[config.mk]
export PLATFORM = asap7
export DESIGN_NAME = tpu_seq_ctrl
export DESIGN_NICKNAME = d
export VERILOG_FILES = /design/src/rtl/tpu_seq_ctrl.sv
export SDC_FILE = /design/constraint.sdc
export NUM_CORES = 1
export LEC_CHECK = 0
export ABC_AREA = 1
export BUFFER_PORTS_ARGS = -buffer_cell BUFx2_ASAP7_75t_R
export CORE_UTILIZATION = 50
export CORNER = WC
export DETAILED_ROUTE_END_ITERATION = 12
export PLACE_DENSITY = 0.8
export SYNTH_ARGS = -nofsm -noshare
export SYNTH_HDL_FRONTEND = slang
export SYNTH_SLANG_ARGS = --single-unit
[constraint.sdc]
# times in ps, capacitances in fF
create_clock -name clk -period 435 [get_ports clk]
set_input_delay 21.75 -clock clk [delete_from_list [all_inputs] [get_ports clk]]
set_output_delay 21.75 -clock clk [all_outputs]
set_load 1 [all_outputs]
[src/rtl/tpu_seq_ctrl.sv]
// Host-side job sequencer for the NxN systolic TPU core: operand staging RAMs,
// LOAD-A / LOAD-B / RUN / STORE instruction issue, and result capture for readback.
module tpu_seq_ctrl #(
    parameter int N          = 4,
    parameter int DATA_W     = 8,
    parameter int RES_W      = 8,
    parameter int RUN_CYCLES = 10,
    parameter int RES_LAT    = 1,
    localparam int ADDR_W    = (N > 1) ? $clog2(N) : 1,
    localparam int INSTR_W   = 4 + 2 * ADDR_W + DATA_W
) (
    input  logic                  clk,
    input  logic                  rst_n,
    input  logic                  wr_en,
    input  logic                  wr_sel,
    input  logic [2*ADDR_W-1:0]   wr_addr,
    input  logic [DATA_W-1:0]     wr_data,
    input  logic                  start,
    input  logic                  reuse_b,
    output logic                  busy,
    output logic                  done,
    output logic                  wr_err,
    output logic [INSTR_W-1:0]    instr,
    input  logic [RES_W-1:0]      result,
    input  logic [2*ADDR_W-1:0]   rd_addr,
    output logic [RES_W-1:0]      rd_data,
    output logic                  res_valid
);

    localparam int DEPTH   = 1 << (2 * ADDR_W);
    localparam int LAST    = N - 1;
    localparam int CNT_MAX = (RUN_CYCLES > RES_LAT) ? RUN_CYCLES : RES_LAT;
    localparam int CNT_W   = $clog2(CNT_MAX + 1);

    localparam logic [1:0] OP_NOP   = 2'b00;
    localparam logic [1:0] OP_RUN   = 2'b01;
    localparam logic [1:0] OP_LOAD  = 2'b10;
    localparam logic [1:0] OP_STORE = 2'b11;
    localparam logic [1:0] SEL_A    = 2'b00;
    localparam logic [1:0] SEL_B    = 2'b10;

    typedef enum logic [2:0] {
        S_IDLE   = 3'd0,
        S_LOAD_A = 3'd1,
        S_LOAD_B = 3'd2,
        S_RUN    = 3'd3,
        S_STORE  = 3'd4,
        S_DRAIN  = 3'd5
    } state_t;

    generate
        if (N < 2 || N > 8 || DATA_W < 1 || RES_W < 1 || RUN_CYCLES < 1 ||
            RES_LAT < 0 || RES_LAT > 4) begin : g_param_err
            $error("tpu_seq_ctrl: parameter value out of range");
        end
    endgenerate

    logic [DATA_W-1:0]              r_ram_a [DEPTH];
    logic [DATA_W-1:0]              r_ram_b [DEPTH];
    logic [RES_W-1:0]               r_cbuf  [DEPTH];

    state_t                         r_state;
    logic [ADDR_W-1:0]              r_row;
    logic [ADDR_W-1:0]              r_col;
    logic [CNT_W-1:0]               r_cnt;
    logic                           r_reuse;
    logic [RES_LAT:0]               r_pv;
    logic [RES_LAT:0][2*ADDR_W-1:0] r_pa;

    logic                           w_idle;
    logic                           w_wr_ok;
    logic [2*ADDR_W-1:0]            w_rc;
    logic                           w_last_rc;
    logic [ADDR_W-1:0]              w_row_nxt;
    logic [ADDR_W-1:0]              w_col_nxt;

    assign w_idle    = (r_state == S_IDLE);
    assign w_wr_ok   = wr_en & w_idle;
    assign w_rc      = {r_row, r_col};
    assign w_last_rc = (r_row == ADDR_W'(LAST)) && (r_col == ADDR_W'(LAST));

    // Row-major walk: column wraps at N-1 and carries into the row; the final step returns to 0,0.
    always_comb begin
        w_row_nxt = r_row;
        w_col_nxt = r_col;
        if (w_last_rc) begin
            w_row_nxt = '0;
            w_col_nxt = '0;
        end else if (r_col == ADDR_W'(LAST)) begin
            w_row_nxt = r_row + ADDR_W'(1);
            w_col_nxt = '0;
        end else begin
            w_row_nxt = r_row;
            w_col_nxt = r_col + ADDR_W'(1);
        end
    end

    // Host writes into the operand staging RAMs (accepted only while idle).
    always_ff @(posedge clk) begin
        if (w_wr_ok) begin
            if (wr_sel) begin
                r_ram_b[wr_addr] <= wr_data;
            end else begin
                r_ram_a[wr_addr] <= wr_data;
            end
        end
    end

    // Result capture: a STORE address leaves the pipe exactly when its result is on the bus.
    always_ff @(posedge clk) begin
        if (r_pv[RES_LAT]) begin
            r_cbuf[r_pa[RES_LAT]] <= result;
        end
    end

    // STORE address pipeline; stage 0 aligns with the STORE currently on instr.
    always_ff @(posedge clk or negedge rst_n) begin
        if (!rst_n) begin
            r_pv <= '0;
            r_pa <= '0;
        end else begin
            r_pv[0] <= (r_state == S_STORE);
            r_pa[0] <= w_rc;
            for (int i = 1; i <= RES_LAT; i++) begin
                r_pv[i] <= r_pv[i-1];
                r_pa[i] <= r_pa[i-1];
            end
        end
    end

    // Registered readback port and rejected-write flag.
    always_ff @(posedge clk or negedge rst_n) begin
        if (!rst_n) begin
            rd_data <= '0;
            wr_err  <= 1'b0;
        end else begin
            rd_data <= r_cbuf[rd_addr];
            wr_err  <= wr_en & ~w_idle;
        end
    end

    // Job sequencer with registered instruction and handshake outputs.
    always_ff @(posedge clk or negedge rst_n) begin
        if (!rst_n) begin
            r_state   <= S_IDLE;
            r_row     <= '0;
            r_col     <= '0;
            r_cnt     <= '0;
            r_reuse   <= 1'b0;
            instr     <= '0;
            busy      <= 1'b0;
            done      <= 1'b0;
            res_valid <= 1'b0;
        end else begin
            done  <= 1'b0;
            instr <= {OP_NOP, {(INSTR_W-2){1'b0}}};
            case (r_state)
                S_IDLE: begin
                    if (start) begin
                        r_reuse   <= reuse_b;
                        res_valid <= 1'b0;
                        busy      <= 1'b1;
                        r_row     <= '0;
                        r_col     <= '0;
                        r_cnt     <= '0;
                        r_state   <= S_LOAD_A;
                    end
                end
                S_LOAD_A: begin
                    instr <= {OP_LOAD, SEL_A, r_row, r_col, r_ram_a[w_rc]};
                    r_row <= w_row_nxt;
                    r_col <= w_col_nxt;
                    if (w_last_rc) begin
                        r_state <= r_reuse ? S_RUN : S_LOAD_B;
                    end
                end
                S_LOAD_B: begin
                    instr <= {OP_LOAD, SEL_B, r_row, r_col, r_ram_b[w_rc]};
                    r_row <= w_row_nxt;
                    r_col <= w_col_nxt;
                    if (w_last_rc) begin
                        r_state <= S_RUN;
                    end
                end
                S_RUN: begin
                    instr <= {OP_RUN, {(INSTR_W-2){1'b0}}};
                    if (r_cnt == CNT_W'(RUN_CYCLES - 1)) begin
                        r_cnt   <= '0;
                        r_state <= S_STORE;
                    end else begin
                        r_cnt <= r_cnt + CNT_W'(1);
                    end
                end
                S_STORE: begin
                    instr <= {OP_STORE, 2'b00, r_row, r_col, {DATA_W{1'b0}}};
                    r_row <= w_row_nxt;
                    r_col <= w_col_nxt;
                    if (w_last_rc) begin
                        r_cnt   <= '0;
                        r_state <= S_DRAIN;
                    end
                end
                S_DRAIN: begin
                    if (r_cnt == CNT_W'(RES_LAT)) begin
                        busy      <= 1'b0;
                        done      <= 1'b1;
                        res_valid <= 1'b1;
                        r_state   <= S_IDLE;
                    end else begin
                        r_cnt <= r_cnt + CNT_W'(1);
                    end
                end
                default: begin
                    busy    <= 1'b0;
                    r_state <= S_IDLE;
                end
            endcase
        end
    end

endmodule
# Yosys cells after proc, flatten, opt, wreduce, memory -nomap -nowiden
# Memory sizes are Yosys's and may differ from the RTL's. A register that Yosys moved wholly into a read port is not among the register bits.
# Index checks and enable logic that the tools add are counted.
[totals]
mem_bits_rw = 384
memories = 3
wordCells = 92
reg_bits = 42
out_inout_bits = 28
[memory_table]
columns = ["name", "depth", "width", "read_ports", "rd_ports_with_merged_regs", "wr", "line", "text"]
rows = [
  ["r_cbuf", 16, 8, 1, 1, 1, "60", "logic [RES_W-1:0] r_cbuf [DEPTH];"],
  ["r_ram_a", 16, 8, 1, 0, 1, "58", "logic [DATA_W-1:0] r_ram_a [DEPTH];"],
  ["r_ram_b", 16, 8, 1, 0, 1, "59", "logic [DATA_W-1:0] r_ram_b [DEPTH];"],
]
[op_classes]
n_reduce_logical = 15
addsub = 3
n_mux = 37
n_eq_ne = 17
n_bitwise = 4
[ops]
columns = ["op", "count"]
rows = [
  ["case mux 16 bit (4 select lines)", 1],
  ["two-way mux 3 bit", 6],
  ["case mux 3 bit (6 select lines)", 1],
  ["two-way mux 4 bit", 4],
  ["case mux 4 bit (4 select lines)", 1],
  ["two-way mux 1 bit", 15],
  ["!= test 2 bit, second input constant", 7],
  ["two-way mux 2 bit", 5],
  ["AND reduction 3 bit", 3],
  ["case mux 2 bit (2 select lines)", 2],
  ["== test 3 x 2 -> 1 bit, second input constant", 2],
  ["== test 3 bit, second input constant", 2],
  ["AND reduction 6 bit", 1],
  ["adder 2 x 1 -> 2 bit, second input constant", 2],
  ["adder 4 x 1 -> 4 bit, second input constant", 1],
  ["== test 2 bit, second input constant", 2],
  ["== test 4 x 1 -> 1 bit, second input constant", 1],
  ["== test 4 bit, second input constant", 1],
  ["AND reduction 2 bit", 2],
  ["AND reduction 4 bit", 1],
  ["nonzero test 2 bit", 2],
  ["nonzero test 4 bit", 1],
  ["OR reduction 4 bit", 1],
  ["== test 3 x 1 -> 1 bit, second input constant", 1],
  ["other kinds (9)", 11],
]

# Logic depth before layout (Yosys ltp)
# Gate-level depths: netlist of run 1.
[depth]
word_depth = 4
mapped_depth = 10
mapped_depth_nobuf = 8

# Worst setup path before layout of run 1
# Ideal clock, no wire load.
[synth_timing]
path_type = "register -> register"
from = "reg r_state[1]"
to = "mem r_ram_b[7][5]"
setup_time_ps = 9.2
t_arrival_ps = 426.7
slack_ps = -0.9
stages_incl_launch_ff = 10
n_path_buf = 3
period_less_slack_ps = 435.9
cell_sequence = "DFFASRHQNx1 -> NAND2x2 -> NOR2x2 -> AND3x2 -> BUFx12f -> BUFx12f -> NAND2x2 -> BUFx12f -> NOR2x1 -> AO21x2"
[synth_between]
elab_chain_cells = 4
[synth_rtl]
columns = ["item", "line", "text"]
rows = [
  ["start: declaration", "62", "state_t r_state;"],
  ["start signal: assignment", "174", "r_state <= r_reuse ? S_RUN : S_LOAD_B;"],
  ["logical NOT 3 bit", "77", "assign w_idle = (r_state == S_IDLE);"],
  ["bitwise AND 1 bit", "78", "assign w_wr_ok = wr_en & w_idle;"],
  ["two-way mux 1 bit", "100", "if (w_wr_ok) begin"],
  ["two-way mux 1 bit (not written as such)", "102", "r_ram_b[wr_addr] <= wr_data;"],
  ["end: declaration", "59", ""],
]
# No other way between the ends.

# Worst setup path after layout of run 1
[layout_timing]
from = "reg r_state[0]"
to = "mem r_ram_a[3][4]"
[layout_between]
elab_chain_cells = 4
[layout_rtl]
columns = ["item", "line", "text"]
rows = [
  ["logical NOT 3 bit", "77", ""],
  ["bitwise AND 1 bit", "78", ""],
  ["two-way mux 1 bit", "100", ""],
  ["two-way mux 1 bit (not written as such)", "104", "r_ram_a[wr_addr] <= wr_data;"],
  ["end: declaration", "58", ""],
]
# No other way between the ends.

==> tab_implementation.tex, run 1 <==
\begin{tabular}{lr}
\hline
Metric & Value \\
\hline
\multicolumn{2}{l}{\textbf{Status}} \\
\quad Outcome & finished, final reports clean \\
\multicolumn{2}{l}{\textbf{Global routing}} \\
\quad Global route total overflow & 0 \\
\quad Maximum number of pins on one net before global-route repair & 52 \\
\quad First-pass GRT wire length & about 9.8 mm \\
\quad Via count of the first global-routing pass & 18800 \\
\quad Total routing usage reported by global routing & 0.102 \\
\multicolumn{2}{l}{\textbf{Detailed routing}} \\
\quad Router iterations before antenna repair & 4 \\
\quad Drt via density & roughly 7.1 \\
\quad Routed WL per cell & between 2 and 2.5 um \\
\quad Via count & between 20000 and 25000 \\
\quad Sum of M3 wire segment lengths after detailed routing & $\sim$3.3 mm \\
\quad Wire length on M2 & 2.37 mm \\
\quad Total DRC errors in the routed layout & 0 \\
\quad M4 wire length & roughly 610 um \\
\quad Antenna violation net count after detailed routing & 0 \\
\quad Aggregate routed wire length & approximately 6.4 mm \\
\quad First DRT Iteration DRCs & 485 \\
\multicolumn{2}{l}{\textbf{Worst setup path}} \\
\quad Critical register-to-register path startpoint & r\_state[0] \\
\quad Required time worst endpoint & around 570 ps \\
\quad Type of element launching the critical path & flip-flop \\
\quad Max Fanout on Critical Path & 17 \\
\quad Endpoint kind of the worst setup timing path & flip-flop \\
\quad Worst Path Class, Setup & reg -> reg \\
\quad Startpoint of the most critical setup path & r\_state[0] \\
\quad WP data arrival & approximately 560 ps \\
\multicolumn{2}{l}{\textbf{Clock tree}} \\
\quad Number of clock sinks & $\sim$430 \\
\quad H-tree depth reported by CTS & 1 \\
\quad Skew-Pair Late Insertion Delay & 139 ps \\
\quad Clock tree from TritonCTS & built \\
\quad Worst-path clk slew & between 20 and 25 ps \\
\quad Cts bufs inserted & 25 \\
\quad CTS root buffer & BUFx8\_ASAP7\_75t\_R \\
\quad Largest buffer count on any clock path & 3 \\
\multicolumn{2}{l}{\textbf{Timing}} \\
\quad Setup\_tns & 0 ps \\
\quad Actual slew at the worst max-slew pin & roughly 180 ps \\
\quad Relative slew slack & 0.431 \\
\quad Pins Over Slew Limit & 0 \\
\quad Max Clock Freq & $\sim$2300 MHz \\
\quad Tcrit/Tclk final & 0.994 \\
\quad Shortest period the worst path allows & roughly 430 ps \\
\quad Number of endpoints with negative hold slack in the final report & 0 \\
\quad Worst Hold Slack & between 2 and 3 ps \\
\quad Final Setup Violations & 0 \\
\quad Post-route clock skew & 14.3 ps \\
\quad Unrepaired setup endpoints after global routing & yes \\
\quad PnR worst setup slack & roughly 2.7 ps \\
\multicolumn{2}{l}{\textbf{Die}} \\
\quad \# rows & 93 \\
\quad Initial Utilization & 0.502 \\
\quad Vert. Die Dim & about 27 um \\
\quad I/O pin cnt & a little under 60 \\
\quad Width of the die & approximately 27 um \\
\quad Die area & about 740 um2 \\
\quad Core Box Area & about 630 um2 \\
\multicolumn{2}{l}{\textbf{Hold path}} \\
\quad Worst min-delay path category & in -> reg \\
\quad Worst Min Path Start & wr\_data[0] \\
\multicolumn{2}{l}{\textbf{Final layout}} \\
\quad Antenna Diode Count & 0 \\
\quad Footprint of the multi-input gates & about 160 um2 \\
\quad Leading cell types in the layout, fill and taps excluded & 404 x NOR2x1\_ASAP7\_75t\_R, 384 x DFFHQNx1\_ASAP7\_75t\_R, 351 x AO21x1\_ASAP7\_75t\_R \\
\quad Filler cell count in the final layout & about 3000 \\
\quad Fraction of the core area covered by cells at the end of the flow & 0.543 \\
\quad Commonest non-fill, non-tap cell in the layout & NOR2x1\_ASAP7\_75t\_R \\
\quad Final \#Nets & 2696 \\
\quad Layout Area Growth over Synthesis & 8.18\% \\
\quad Area taken by flip-flops and latches & roughly 130 um2 \\
\quad Share of layout cells above drive strength 1 & 0.190 \\
\multicolumn{2}{l}{\textbf{Logic synthesis}} \\
\quad Synth Register Bits & 433 \\
\quad Sequential area share after synthesis & 0.411 \\
\quad Async set-or-reset flop fraction in the synthesized netlist & 0.113 \\
\quad Synth cell types & 32 \\
\quad Post-synthesis cell count & roughly 2500 \\
\quad Most frequently used flop master after synthesis & DFFHQNx1\_ASAP7\_75t\_R \\
\quad Yosys warns & 1 \\
\quad Total standard cell area after synthesis & about 320 um2 \\
\quad Mapped Avg Cell Area & $\sim$0.13 um2 \\
\multicolumn{2}{l}{\textbf{Placed design}} \\
\quad Placed wire-length estimate & 4.39 mm \\
\quad Pre-CTS setup slack & between 0.6 and 0.7 ps \\
\quad Total of buffers placed on input and output ports & 56 \\
\quad RD Place Congestion & between 0.5 and 0.6 \\
\multicolumn{2}{l}{\textbf{Pwr}} \\
\quad Power after layout & 3.72 mW \\
\quad Maximum vdd drop & roughly 4.9 mV \\
\quad Power density normalized to cell area & between 10000 and 15000 nW/um2 \\
\quad Total leakage power & between 4000 and 5000 nW \\
\multicolumn{2}{l}{\textbf{Flow run}} \\
\quad MaxCap Viol Count & 0 \\
\hline
\end{tabular}
==> metal layers <==
metal	share of wire	GRT usage	vias to the layer above
M1	-	-	8177
M2	0.37	0.243	11500
M3	0.52	0.221	1071
M4	0.095	0.0154	74
M5	0.015	0.0121	2
M6	0.00016	0	0
M7	0	0	-
==> synth_stat cells, types with 2 or more instances <==
master	n	area [um2]
INVx1_ASAP7_75t_R	271	11.9
AO21x2_ASAP7_75t_R	5	0.510
NAND3x1_ASAP7_75t_R	2	0.321
INVx2_ASAP7_75t_R	4	0.233
NOR2x1_ASAP7_75t_R	406	35.5
BUFx3_ASAP7_75t_R	15	1.31
OAI21x1_ASAP7_75t_R	176	20.5
NAND2x1_ASAP7_75t_R	292	25.5
NAND2x2_ASAP7_75t_R	30	4.37
NOR2x2_ASAP7_75t_R	4	0.583
AND3x1_ASAP7_75t_R	19	1.66
AOI21x1_ASAP7_75t_R	172	20.1
NOR3x1_ASAP7_75t_R	2	0.321
OR3x1_ASAP7_75t_R	11	0.962
BUFx6f_ASAP7_75t_R	19	2.77
BUFx12f_ASAP7_75t_R	14	3.67
AO21x1_ASAP7_75t_R	351	30.7
BUFx4_ASAP7_75t_R	9	0.919
DFFHQNx1_ASAP7_75t_R	384	112
AND2x2_ASAP7_75t_R	82	7.17
DFFASRHQNx1_ASAP7_75t_R	49	18.6
BUFx2_ASAP7_75t_R	130	9.48
OA21x2_ASAP7_75t_R	72	7.35
==> repair_timing <==
action | 4_1_cts | 5_1_grt
cloned | 0 | 4
pin swaps | 9 | 22
hold buffers | 56 | 0
hold endpoints to repair | 262 | 0
gates resized for setup | 2 | 54
setup buffers | 14 | 29
endpoints found under the setup margin | 37 | 238
==> worst max-delay path: stages, from the launching register on <==
cell and delay [ps]:
DFFASRHQNx1_ASAP7_75t_R 124, NAND2x2_ASAP7_75t_R 37, NOR2x2_ASAP7_75t_R 30, AND3x1_ASAP7_75t_R 31
BUFx10_ASAP7_75t_R 49, NAND2x2_ASAP7_75t_R 70, NOR2x1_ASAP7_75t_R 31, AO21x1_ASAP7_75t_R 40
==> area by class of cell <==
type	count	share of cell area
multi-input combinational	1632	0.457
sequential	433	0.380
timing repair buffer	248	0.0702
inverter	276	0.0368
clock buffer	36	0.0259
tap	233	0.0198
tie	50	0.00637
clock inverter	8	0.00408
==> final timing paths <==
kind,end,slack [ps],depth (start not counted)
worst min register to register,r_pa[7],62,1
worst max-delay path,r_ram_a[3][4],3,7
worst min-delay path,r_ram_b[13][0],3,5
max in group asynchronous,r_pa[3],300,7
min in group asynchronous,instr[1],6,6
worst max register to register,r_ram_a[3][4],3,7
==> kinds of logic after synthesis <==
| group | Yosys count | synth area share |
|---|---|---|
| AND/OR/NAND/NOR | 849 | 0.241 |
| other | 2 | 0.000276 |
| XOR/XNOR | 2 | 0.00101 |
| AO/OA/AOI/OAI | 778 | 0.250 |
| flip-flops | 433 | 0.411 |
| buffers and inverters | 464 | 0.0960 |
==> state kept, by name (all words and copies together), names as in the netlist <==
register / count
r_ram_b: 128
instr: 15
r_pv: 2
r_pa: 8
r_state: 3
r_cnt: 4
r_col: 2
r_reuse: 1
r_ram_a: 128
wr_err: 1
r_row: 2
res_valid: 1
done: 1
r_cbuf: 128
rd_data: 8
busy: 1
==> report_power, final <==
part	switching, mW	internal [mW]	total, mW
combinational	0.841	0.602	1.45
sequential	0.166	1.44	1.61
clock	0.325	0.343	0.668
==> through the flow <==
stage                     cell area [um2]  instances
after floorplan                       320       2576
after global placement                321       2769
after detailed placement              321       2769
after CTS                             337       2883
after global routing                  343       2916
final                                 343       2916
Note: power is estimated with default switching activity, not from simulation.
==> run 2, diff against run 1 <==
--- a/config.mk
+++ b/config.mk
@@ -7,10 +7,10 @@
 export LEC_CHECK = 0
 export ABC_AREA = 1
 export BUFFER_PORTS_ARGS = -buffer_cell BUFx2_ASAP7_75t_R
-export CORE_UTILIZATION = 50
+export CORE_UTILIZATION = 45
 export CORNER = WC
 export DETAILED_ROUTE_END_ITERATION = 12
-export PLACE_DENSITY = 0.8
+export PLACE_DENSITY = 0.74
 export SYNTH_ARGS = -nofsm -noshare
 export SYNTH_HDL_FRONTEND = slang
 export SYNTH_SLANG_ARGS = --single-unit
==> tab_implementation.tex, run 2 (synthesized netlist as in run 1, its figures left out) <==
\begin{tabular}{lr}
\hline
Metric & Value \\
\hline
\multicolumn{2}{l}{\textbf{Clock tree}} \\
\quad Largest buffer count on any clock path & 3 (unchanged) \\
\quad Clock tree from TritonCTS & built (unchanged) \\
\quad H-tree depth reported by CTS & 1 (unchanged) \\
\quad Skew-Pair Late Insertion Delay & 140 ps (was 139 ps) \\
\quad Worst-path clk slew & 25 ps (was 23 ps) \\
\quad Cts bufs inserted & 26 (was 25) \\
\quad CTS root buffer & BUFx8\_ASAP7\_75t\_R (unchanged) \\
\quad Number of clock sinks & 433 (unchanged) \\
\multicolumn{2}{l}{\textbf{Pwr}} \\
\quad Power density normalized to cell area & 11000 nW/um2 (was 10800 nW/um2) \\
\quad Total leakage power & 4110 nW (was 4080 nW) \\
\quad Maximum vdd drop & 5.35 mV (was 4.86 mV) \\
\quad Power after layout & 3.78 mW (was 3.72 mW) \\
\multicolumn{2}{l}{\textbf{Die}} \\
\quad Die area & 816 um2 (was 740 um2) \\
\quad Initial Utilization & 0.452 (was 0.502) \\
\quad Core Box Area & 702 um2 (was 632 um2) \\
\quad I/O pin cnt & 58 (unchanged) \\
\quad Vert. Die Dim & 28.6 um (was 27.2 um) \\
\quad \# rows & 98 (was 93) \\
\quad Width of the die & 28.6 um (was 27.2 um) \\
\multicolumn{2}{l}{\textbf{Timing}} \\
\quad Relative slew slack & 0.425 (was 0.431) \\
\quad Unrepaired setup endpoints after global routing & yes (unchanged) \\
\quad Tcrit/Tclk final & 0.993 (was 0.994) \\
\quad Post-route clock skew & 15.1 ps (was 14.3 ps) \\
\quad Worst Hold Slack & 7.49 ps (was 2.88 ps) \\
\quad Final Setup Violations & 0 (unchanged) \\
\quad Max Clock Freq & 2310 MHz (about the same) \\
\quad Shortest period the worst path allows & 432 ps (about the same) \\
\quad Number of endpoints with negative hold slack in the final report & 0 (unchanged) \\
\quad Pins Over Slew Limit & 0 (unchanged) \\
\quad Setup\_tns & 0 ps (unchanged) \\
\quad Actual slew at the worst max-slew pin & 184 ps (was 182 ps) \\
\multicolumn{2}{l}{\textbf{Final layout}} \\
\quad Fraction of the core area covered by cells at the end of the flow & 0.492 (was 0.543) \\
\quad Layout Area Growth over Synthesis & 8.70\% (was 8.18\%) \\
\quad Final \#Nets & 2700 (was 2696) \\
\quad Leading cell types in the layout, fill and taps excluded & 406 x NOR2x1\_ASAP7\_75t\_R, 384 x DFFHQNx1\_ASAP7\_75t\_R, 351 x AO21x1\_ASAP7\_75t\_R (was 404 x NOR2x1\_ASAP7\_75t\_R, 384 x DFFHQNx1\_ASAP7\_75t\_R, 351 x AO21x1\_ASAP7\_75t\_R) \\
\quad Commonest non-fill, non-tap cell in the layout & NOR2x1\_ASAP7\_75t\_R (unchanged) \\
\quad Antenna Diode Count & 0 (unchanged) \\
\quad Number of cells in the finished layout apart from fillers & 2934 (was 2916) \\
\quad Share of layout cells above drive strength 1 & 0.189 (was 0.190) \\
\quad Filler cell count in the final layout & 3390 (was 3032) \\
\multicolumn{2}{l}{\textbf{Global routing}} \\
\quad Global route total overflow & 0 (unchanged) \\
\quad Via count of the first global-routing pass & 18700 (was 18800) \\
\quad Total routing usage reported by global routing & 0.0911 (was 0.102) \\
\quad First-pass GRT wire length & 9.82 mm (was 9.79 mm) \\
\quad Maximum number of pins on one net before global-route repair & 51 (was 52) \\
\multicolumn{2}{l}{\textbf{Detailed routing}} \\
\quad Total DRC errors in the routed layout & 0 (unchanged) \\
\quad First DRT Iteration DRCs & 378 (was 485) \\
\quad Routed WL per cell & 2.19 um (about the same) \\
\quad Aggregate routed wire length & 6.43 mm (was 6.37 mm) \\
\quad Router iterations before antenna repair & 4 (unchanged) \\
\quad Highest metal layer used by the detailed router & M5 (was M6) \\
\quad M4 wire length & 578 um (was 606 um) \\
\quad Sum of M3 wire segment lengths after detailed routing & 3.27 mm (was 3.31 mm) \\
\quad Antenna violation net count after detailed routing & 0 (unchanged) \\
\quad Via count & 20700 (was 20800) \\
\quad Drt via density & 7.06 (was 7.13) \\
\quad Wire length on M2 & 2.49 mm (was 2.37 mm) \\
\multicolumn{2}{l}{\textbf{Status}} \\
\quad Outcome & finished, final reports clean (unchanged) \\
\multicolumn{2}{l}{\textbf{Worst setup path}} \\
\quad Worst Path Class, Setup & reg -> reg (unchanged) \\
\quad Endpoint of the lowest-slack register-to-register path & instr[0] (was r\_ram\_a[3][4]) \\
\quad Reg2Reg Depth & 9 (was 7) \\
\quad Critical register-to-register path startpoint & r\_col[0] (was r\_state[0]) \\
\quad Max Fanout on Critical Path & 28 (was 17) \\
\quad Required time worst endpoint & 541 ps (was 566 ps) \\
\quad WP data arrival & 539 ps (was 563 ps) \\
\quad Type of element launching the critical path & flip-flop (unchanged) \\
\quad Endpoint kind of the worst setup timing path & flip-flop (unchanged) \\
\quad Internal reg-to-reg setup slack & 3 ps (about the same) \\
\multicolumn{2}{l}{\textbf{Placed design}} \\
\quad Cell total after placement & 2783 (was 2769) \\
\quad Placed wire-length estimate & 4.35 mm (was 4.39 mm) \\
\quad RD Place Congestion & 0.574 (was 0.600) \\
\quad Total of buffers placed on input and output ports & 56 (unchanged) \\
\multicolumn{2}{l}{\textbf{Hold path}} \\
\quad Worst Min Path Start & result[6] (was wr\_data[0]) \\
\quad Hold Path Cell Cnt & 5 (unchanged) \\
\quad Worst min-delay path category & in -> reg (unchanged) \\
\quad Endpoint with the worst hold slack & r\_cbuf[4][6] (was r\_ram\_b[13][0]) \\
\multicolumn{2}{l}{\textbf{Flow run}} \\
\quad MaxCap Viol Count & 0 (unchanged) \\
\hline
\end{tabular}
run 2: cell count changes in the layout (fill, tap and decap cells not counted), sizes merged:
cell / delta
BUF: +1
NAND2: +4
CKINVDC: -2
INV: +2
run 2: per-stage QoR:
step                area [um2]  setup slack, ps
floorplan                  320           -0.789
detailed placement         322             6.39
global route               345            -7.39
finish                     345             2.85
CTS                        338           -0.216
global placement           322             10.2
run 2: what timing repair did:
item | 4_1_cts | 5_1_grt
pin swaps | 3 | 28
hold buffers | 55 | 0
setup buffers | 3 | 38
gates resized for setup | 7 | 32
hold endpoints to repair | 259 | 0
setup endpoints to repair | 31 | 135
cloned | 2 | 7
run 2: area by class of cell:
cell class,instances,area (um2),share of cell area
clock buffer,38,10.2,0.0296
clock inverter,8,1.27,0.00368
tie,50,2.19,0.00634
timing repair buffer,247,23.9,0.0694
multi-input combinational,1636,157,0.456
tap,246,7.17,0.0208
sequential,433,131,0.378
inverter,276,12.4,0.0360
run 2: worst max-delay path by stage:
stage                     startpoint              to  slack, ps  cells past startpoint
after global placement      r_col[0]        instr[3]         10                      9
after detailed placement  r_state[0]  r_ram_b[12][3]          6                      7
after global routing        r_col[0]        instr[3]         -7                      9
after floorplan           r_state[1]   r_ram_b[4][6]       -0.8                      9
after CTS                 r_state[0]   r_ram_b[1][5]       -0.2                      7
final                       r_col[0]        instr[0]          3                      9
run 2: critical path, stage by stage, from the launching register on:
cell                     delay [ps]
DFFASRHQNx1_ASAP7_75t_R          93
BUFx10_ASAP7_75t_R               47
BUFx6f_ASAP7_75t_R               35
BUFx12f_ASAP7_75t_R              38
AND2x2_ASAP7_75t_R               40
NOR2x1_ASAP7_75t_R               20
OAI21x1_ASAP7_75t_R              19
NAND2x1_ASAP7_75t_R              35
OAI21x1_ASAP7_75t_R              32
NAND2x1_ASAP7_75t_R              25
run 2: routing by layer:
metal  GRT usage  vias to the layer above
M1             -                     8190
M2         0.223                    11500
M3         0.195                      990
M4        0.0113                       79
M5        0.0104                        0
M6             0                        0
M7             0                        -
run 2: report_power, final:
part / switching [mW] / internal, mW
logic: 0.828 / 0.612
registers: 0.166 / 1.44
clock network: 0.335 / 0.397
==> run 3, diff against run 2 <==
==> constraint.sdc (replaced) <==
# times in ps, capacitances in fF
create_clock -name clk -period 435 [get_ports clk]
set_input_delay 87 -clock clk [delete_from_list [all_inputs] [get_ports clk]]
set_output_delay 87 -clock clk [all_outputs]
set_load 1 [all_outputs]
==> tab_implementation.tex, run 3 (synthesized netlist as in run 1, its figures left out) <==
\begin{tabular}{lr}
\hline
Metric & Value \\
\hline
\multicolumn{2}{l}{\textbf{Worst setup path}} \\
\quad Endpoint kind of the worst setup timing path & flip-flop (unchanged) \\
\quad Internal reg-to-reg setup slack & 4 ps (was 3 ps) \\
\quad CP max stage delay & 96 ps (was 93 ps) \\
\quad Critical register-to-register path startpoint & r\_col[0] (unchanged) \\
\quad WP data arrival & 534 ps (was 539 ps) \\
\quad Slowest cell on crit path & DFFASRHQNx1\_ASAP7\_75t\_R (unchanged) \\
\quad Type of element launching the critical path & flip-flop (unchanged) \\
\quad Startpoint of the most critical setup path & r\_col[0] (unchanged) \\
\quad Max Fanout on Critical Path & 41 (was 28) \\
\quad Worst path buffer plus inverter count & 2 (was 3) \\
\quad Cell family contributing the most delay on the critical path & simple AND/OR/NAND/NOR gates (was buffers and inverters) \\
\quad Endpoint of the lowest-slack register-to-register path & instr[1] (was instr[0]) \\
\quad Worst Path Class, Setup & reg -> reg (unchanged) \\
\quad CP Cell Sequence & BUFx6f > BUFx12f > AND2x2 > NOR2x1 > OAI21x1 > NAND2x1 > OAI21x1 > NAND2x1 (was BUFx10 > BUFx6f > BUFx12f > AND2x2 > NOR2x1 > OAI21x1 > NAND2x1 > OAI21x1 > NAND2x1) \\
\quad Required time worst endpoint & 538 ps (was 541 ps) \\
\quad Reg2Reg Depth & 8 (was 9) \\
\multicolumn{2}{l}{\textbf{Detailed routing}} \\
\quad Via count & 20500 (was 20700) \\
\quad M4 wire length & 584 um (was 578 um) \\
\quad Router iterations before antenna repair & 4 (unchanged) \\
\quad Wire length on M2 & 2.45 mm (was 2.49 mm) \\
\quad Routed WL per cell & 2.18 um (was 2.19 um) \\
\quad First DRT Iteration DRCs & 371 (was 378) \\
\quad Drt via density & 7.10 (was 7.06) \\
\quad Antenna violation net count after detailed routing & 0 (unchanged) \\
\quad Aggregate routed wire length & 6.28 mm (was 6.43 mm) \\
\quad Sum of M3 wire segment lengths after detailed routing & 3.17 mm (was 3.27 mm) \\
\quad Total DRC errors in the routed layout & 0 (unchanged) \\
\multicolumn{2}{l}{\textbf{Timing}} \\
\quad Post-route clock skew & 14.3 ps (was 15.1 ps) \\
\quad Unrepaired setup endpoints after global routing & yes (unchanged) \\
\quad Pins Over Slew Limit & 0 (unchanged) \\
\quad Max Clock Freq & 2320 MHz (was 2310 MHz) \\
\quad Shortest period the worst path allows & 431 ps (was 432 ps) \\
\quad Setup\_tns & 0 ps (unchanged) \\
\quad PnR worst setup slack & 4.33 ps (was 2.85 ps) \\
\quad Actual slew at the worst max-slew pin & 236 ps (was 184 ps) \\
\quad Tcrit/Tclk final & 0.990 (was 0.993) \\
\quad Final Setup Violations & 0 (unchanged) \\
\quad Worst Hold Slack & 9.35 ps (was 7.49 ps) \\
\quad Number of endpoints with negative hold slack in the final report & 0 (unchanged) \\
\quad Relative slew slack & 0.262 (was 0.425) \\
\multicolumn{2}{l}{\textbf{Placed design}} \\
\quad Cell total after placement & 2793 (was 2783) \\
\quad Total of buffers placed on input and output ports & 56 (unchanged) \\
\quad Placed Area & 323 um2 (was 322 um2) \\
\quad Pre-CTS setup slack & -2.22 ps (was 6.39 ps) \\
\quad RD Place Congestion & 0.590 (was 0.574) \\
\quad Placed wire-length estimate & 4.30 mm (was 4.35 mm) \\
\multicolumn{2}{l}{\textbf{Pwr}} \\
\quad Internal portion of total power & 2.37 mW (was 2.45 mW) \\
\quad Switching power share of the total & 0.355 (was 0.351) \\
\quad Net Switching & 1.30 mW (was 1.33 mW) \\
\quad Clock network fraction of design power & 0.180 (was 0.194) \\
\quad Share of power burned in registers & 0.437 (was 0.425) \\
\quad Combinational cell fraction of total power & 0.384 (was 0.381) \\
\quad Total leakage power & 4010 nW (was 4110 nW) \\
\quad Power density normalized to cell area & 10800 nW/um2 (was 11000 nW/um2) \\
\quad Power after layout & 3.67 mW (was 3.78 mW) \\
\quad Maximum vdd drop & 5.42 mV (was 5.35 mV) \\
\multicolumn{2}{l}{\textbf{Die}} \\
\quad I/O pin cnt & 58 (unchanged) \\
\quad Vert. Die Dim & 28.6 um (unchanged) \\
\quad Core Box Area & 702 um2 (unchanged) \\
\quad Initial Utilization & 0.452 (unchanged) \\
\quad Die area & 816 um2 (unchanged) \\
\quad Width of the die & 28.6 um (unchanged) \\
\quad \# rows & 98 (unchanged) \\
\multicolumn{2}{l}{\textbf{Clock tree}} \\
\quad Worst-path clk slew & 25 ps (about the same) \\
\quad H-tree depth reported by CTS & 1 (unchanged) \\
\quad CTS root buffer & BUFx8\_ASAP7\_75t\_R (unchanged) \\
\quad Largest buffer count on any clock path & 3 (unchanged) \\
\quad Cts bufs inserted & 25 (was 26) \\
\quad Clock tree from TritonCTS & built (unchanged) \\
\quad Skew-Pair Late Insertion Delay & 136 ps (was 140 ps) \\
\quad Number of clock sinks & 433 (unchanged) \\
\multicolumn{2}{l}{\textbf{Final layout}} \\
\quad Leading cell types in the layout, fill and taps excluded & 405 x NOR2x1\_ASAP7\_75t\_R, 384 x DFFHQNx1\_ASAP7\_75t\_R, 351 x AO21x1\_ASAP7\_75t\_R (was 406 x NOR2x1\_ASAP7\_75t\_R, 384 x DFFHQNx1\_ASAP7\_75t\_R, 351 x AO21x1\_ASAP7\_75t\_R) \\
\quad Fraction of the core area covered by cells at the end of the flow & 0.483 (was 0.492) \\
\quad Footprint of the multi-input gates & 158 um2 (was 157 um2) \\
\quad Share of layout cells above drive strength 1 & 0.174 (was 0.189) \\
\quad Antenna Diode Count & 0 (unchanged) \\
\quad Final design instance area without fill & 339 um2 (was 345 um2) \\
\quad Commonest non-fill, non-tap cell in the layout & NOR2x1\_ASAP7\_75t\_R (unchanged) \\
\quad Layout Area Growth over Synthesis & 6.85\% (was 8.70\%) \\
\quad Filler cell count in the final layout & 3481 (was 3390) \\
\quad Number of cells in the finished layout apart from fillers & 2885 (was 2934) \\
\quad Area taken by flip-flops and latches & 131 um2 (unchanged) \\
\quad Final \#Nets & 2652 (was 2700) \\
\multicolumn{2}{l}{\textbf{Status}} \\
\quad Outcome & finished, final reports clean (unchanged) \\
\multicolumn{2}{l}{\textbf{Hold path}} \\
\quad Worst min-delay path category & in -> reg (unchanged) \\
\quad Worst Min Path Start & reuse\_b (was result[6]) \\
\quad Hold Path Cell Cnt & 3 (was 5) \\
\quad Endpoint with the worst hold slack & r\_reuse (was r\_cbuf[4][6]) \\
\multicolumn{2}{l}{\textbf{Global routing}} \\
\quad Global route total overflow & 0 (unchanged) \\
\quad Total routing usage reported by global routing & 0.0887 (was 0.0911) \\
\quad First-pass GRT wire length & 9.58 mm (was 9.82 mm) \\
\quad Maximum number of pins on one net before global-route repair & 50 (was 51) \\
\quad Via count of the first global-routing pass & 18600 (was 18700) \\
\multicolumn{2}{l}{\textbf{Flow run}} \\
\quad MaxCap Viol Count & 0 (unchanged) \\
\hline
\end{tabular}
[run 3: cell count changes in the layout (fill, tap and decap cells not counted), moves of 3 or more]
cell	delta
NAND2x2_ASAP7_75t_R	+3
BUFx10_ASAP7_75t_R	-6
BUFx2_ASAP7_75t_R	-48
BUFx6f_ASAP7_75t_R	-5
BUFx3_ASAP7_75t_R	+6
BUFx4f_ASAP7_75t_R	+3
INVx4_ASAP7_75t_R	+3
BUFx16f_ASAP7_75t_R	-3
[run 3: power by group through the flow]
stage,Combinational (mW),Clock [mW],Sequential [mW]
global placement,1.35,0,1.64
detailed placement,1.36,0,1.64
finish,1.41,0.660,1.60
floorplan,1.19,0,1.61
global route,1.48,0.692,1.62
CTS,1.37,0.664,1.61
[run 3: routing by layer]
| metal | share of wire | GRT usage |
|---|---|---|
| M7 | 0 | 0 |
| M2 | 0.39 | 0.213 |
| M3 | 0.50 | 0.190 |
| M4 | 0.093 | 0.0160 |
| M6 | 0 | 0 |
| M5 | 0.012 | 0.00936 |
[run 3: how the worst max path moves through the flow]
stage | endpoint | slack [ps] | cells past startpoint
after floorplan | r_ram_b[4][6] | -0.8 | 9
after global placement | r_ram_a[6][0] | 3 | 8
after detailed placement | r_ram_a[6][6] | -2 | 8
after CTS | r_ram_b[10][5] | -3 | 7
after global routing | r_cnt[1] | -10 | 8
final | instr[1] | 4 | 8
[run 3: layout make-up]
class,instances,area share
multi-input cells,1640,0.465
flip-flops and latches,433,0.385
repair buffers,196,0.0573
inverters,276,0.0365
clock buffers,36,0.0263
well taps,246,0.0212
tie cells,50,0.00645
clock inverters,8,0.00211
[run 3: worst min-delay path: stages]
cell and delay, ps:
BUFx2_ASAP7_75t_R 24, BUFx2_ASAP7_75t_R 27, AO21x1_ASAP7_75t_R 30
[run 3: what timing repair did]
action	4_1_cts	5_1_grt
hold buffers	2	0
setup buffers	7	26
resized for setup	3	39
endpoints found under the setup margin	88	252
cloned	0	13
pin swaps	4	26
endpoints found under the hold margin	2	0
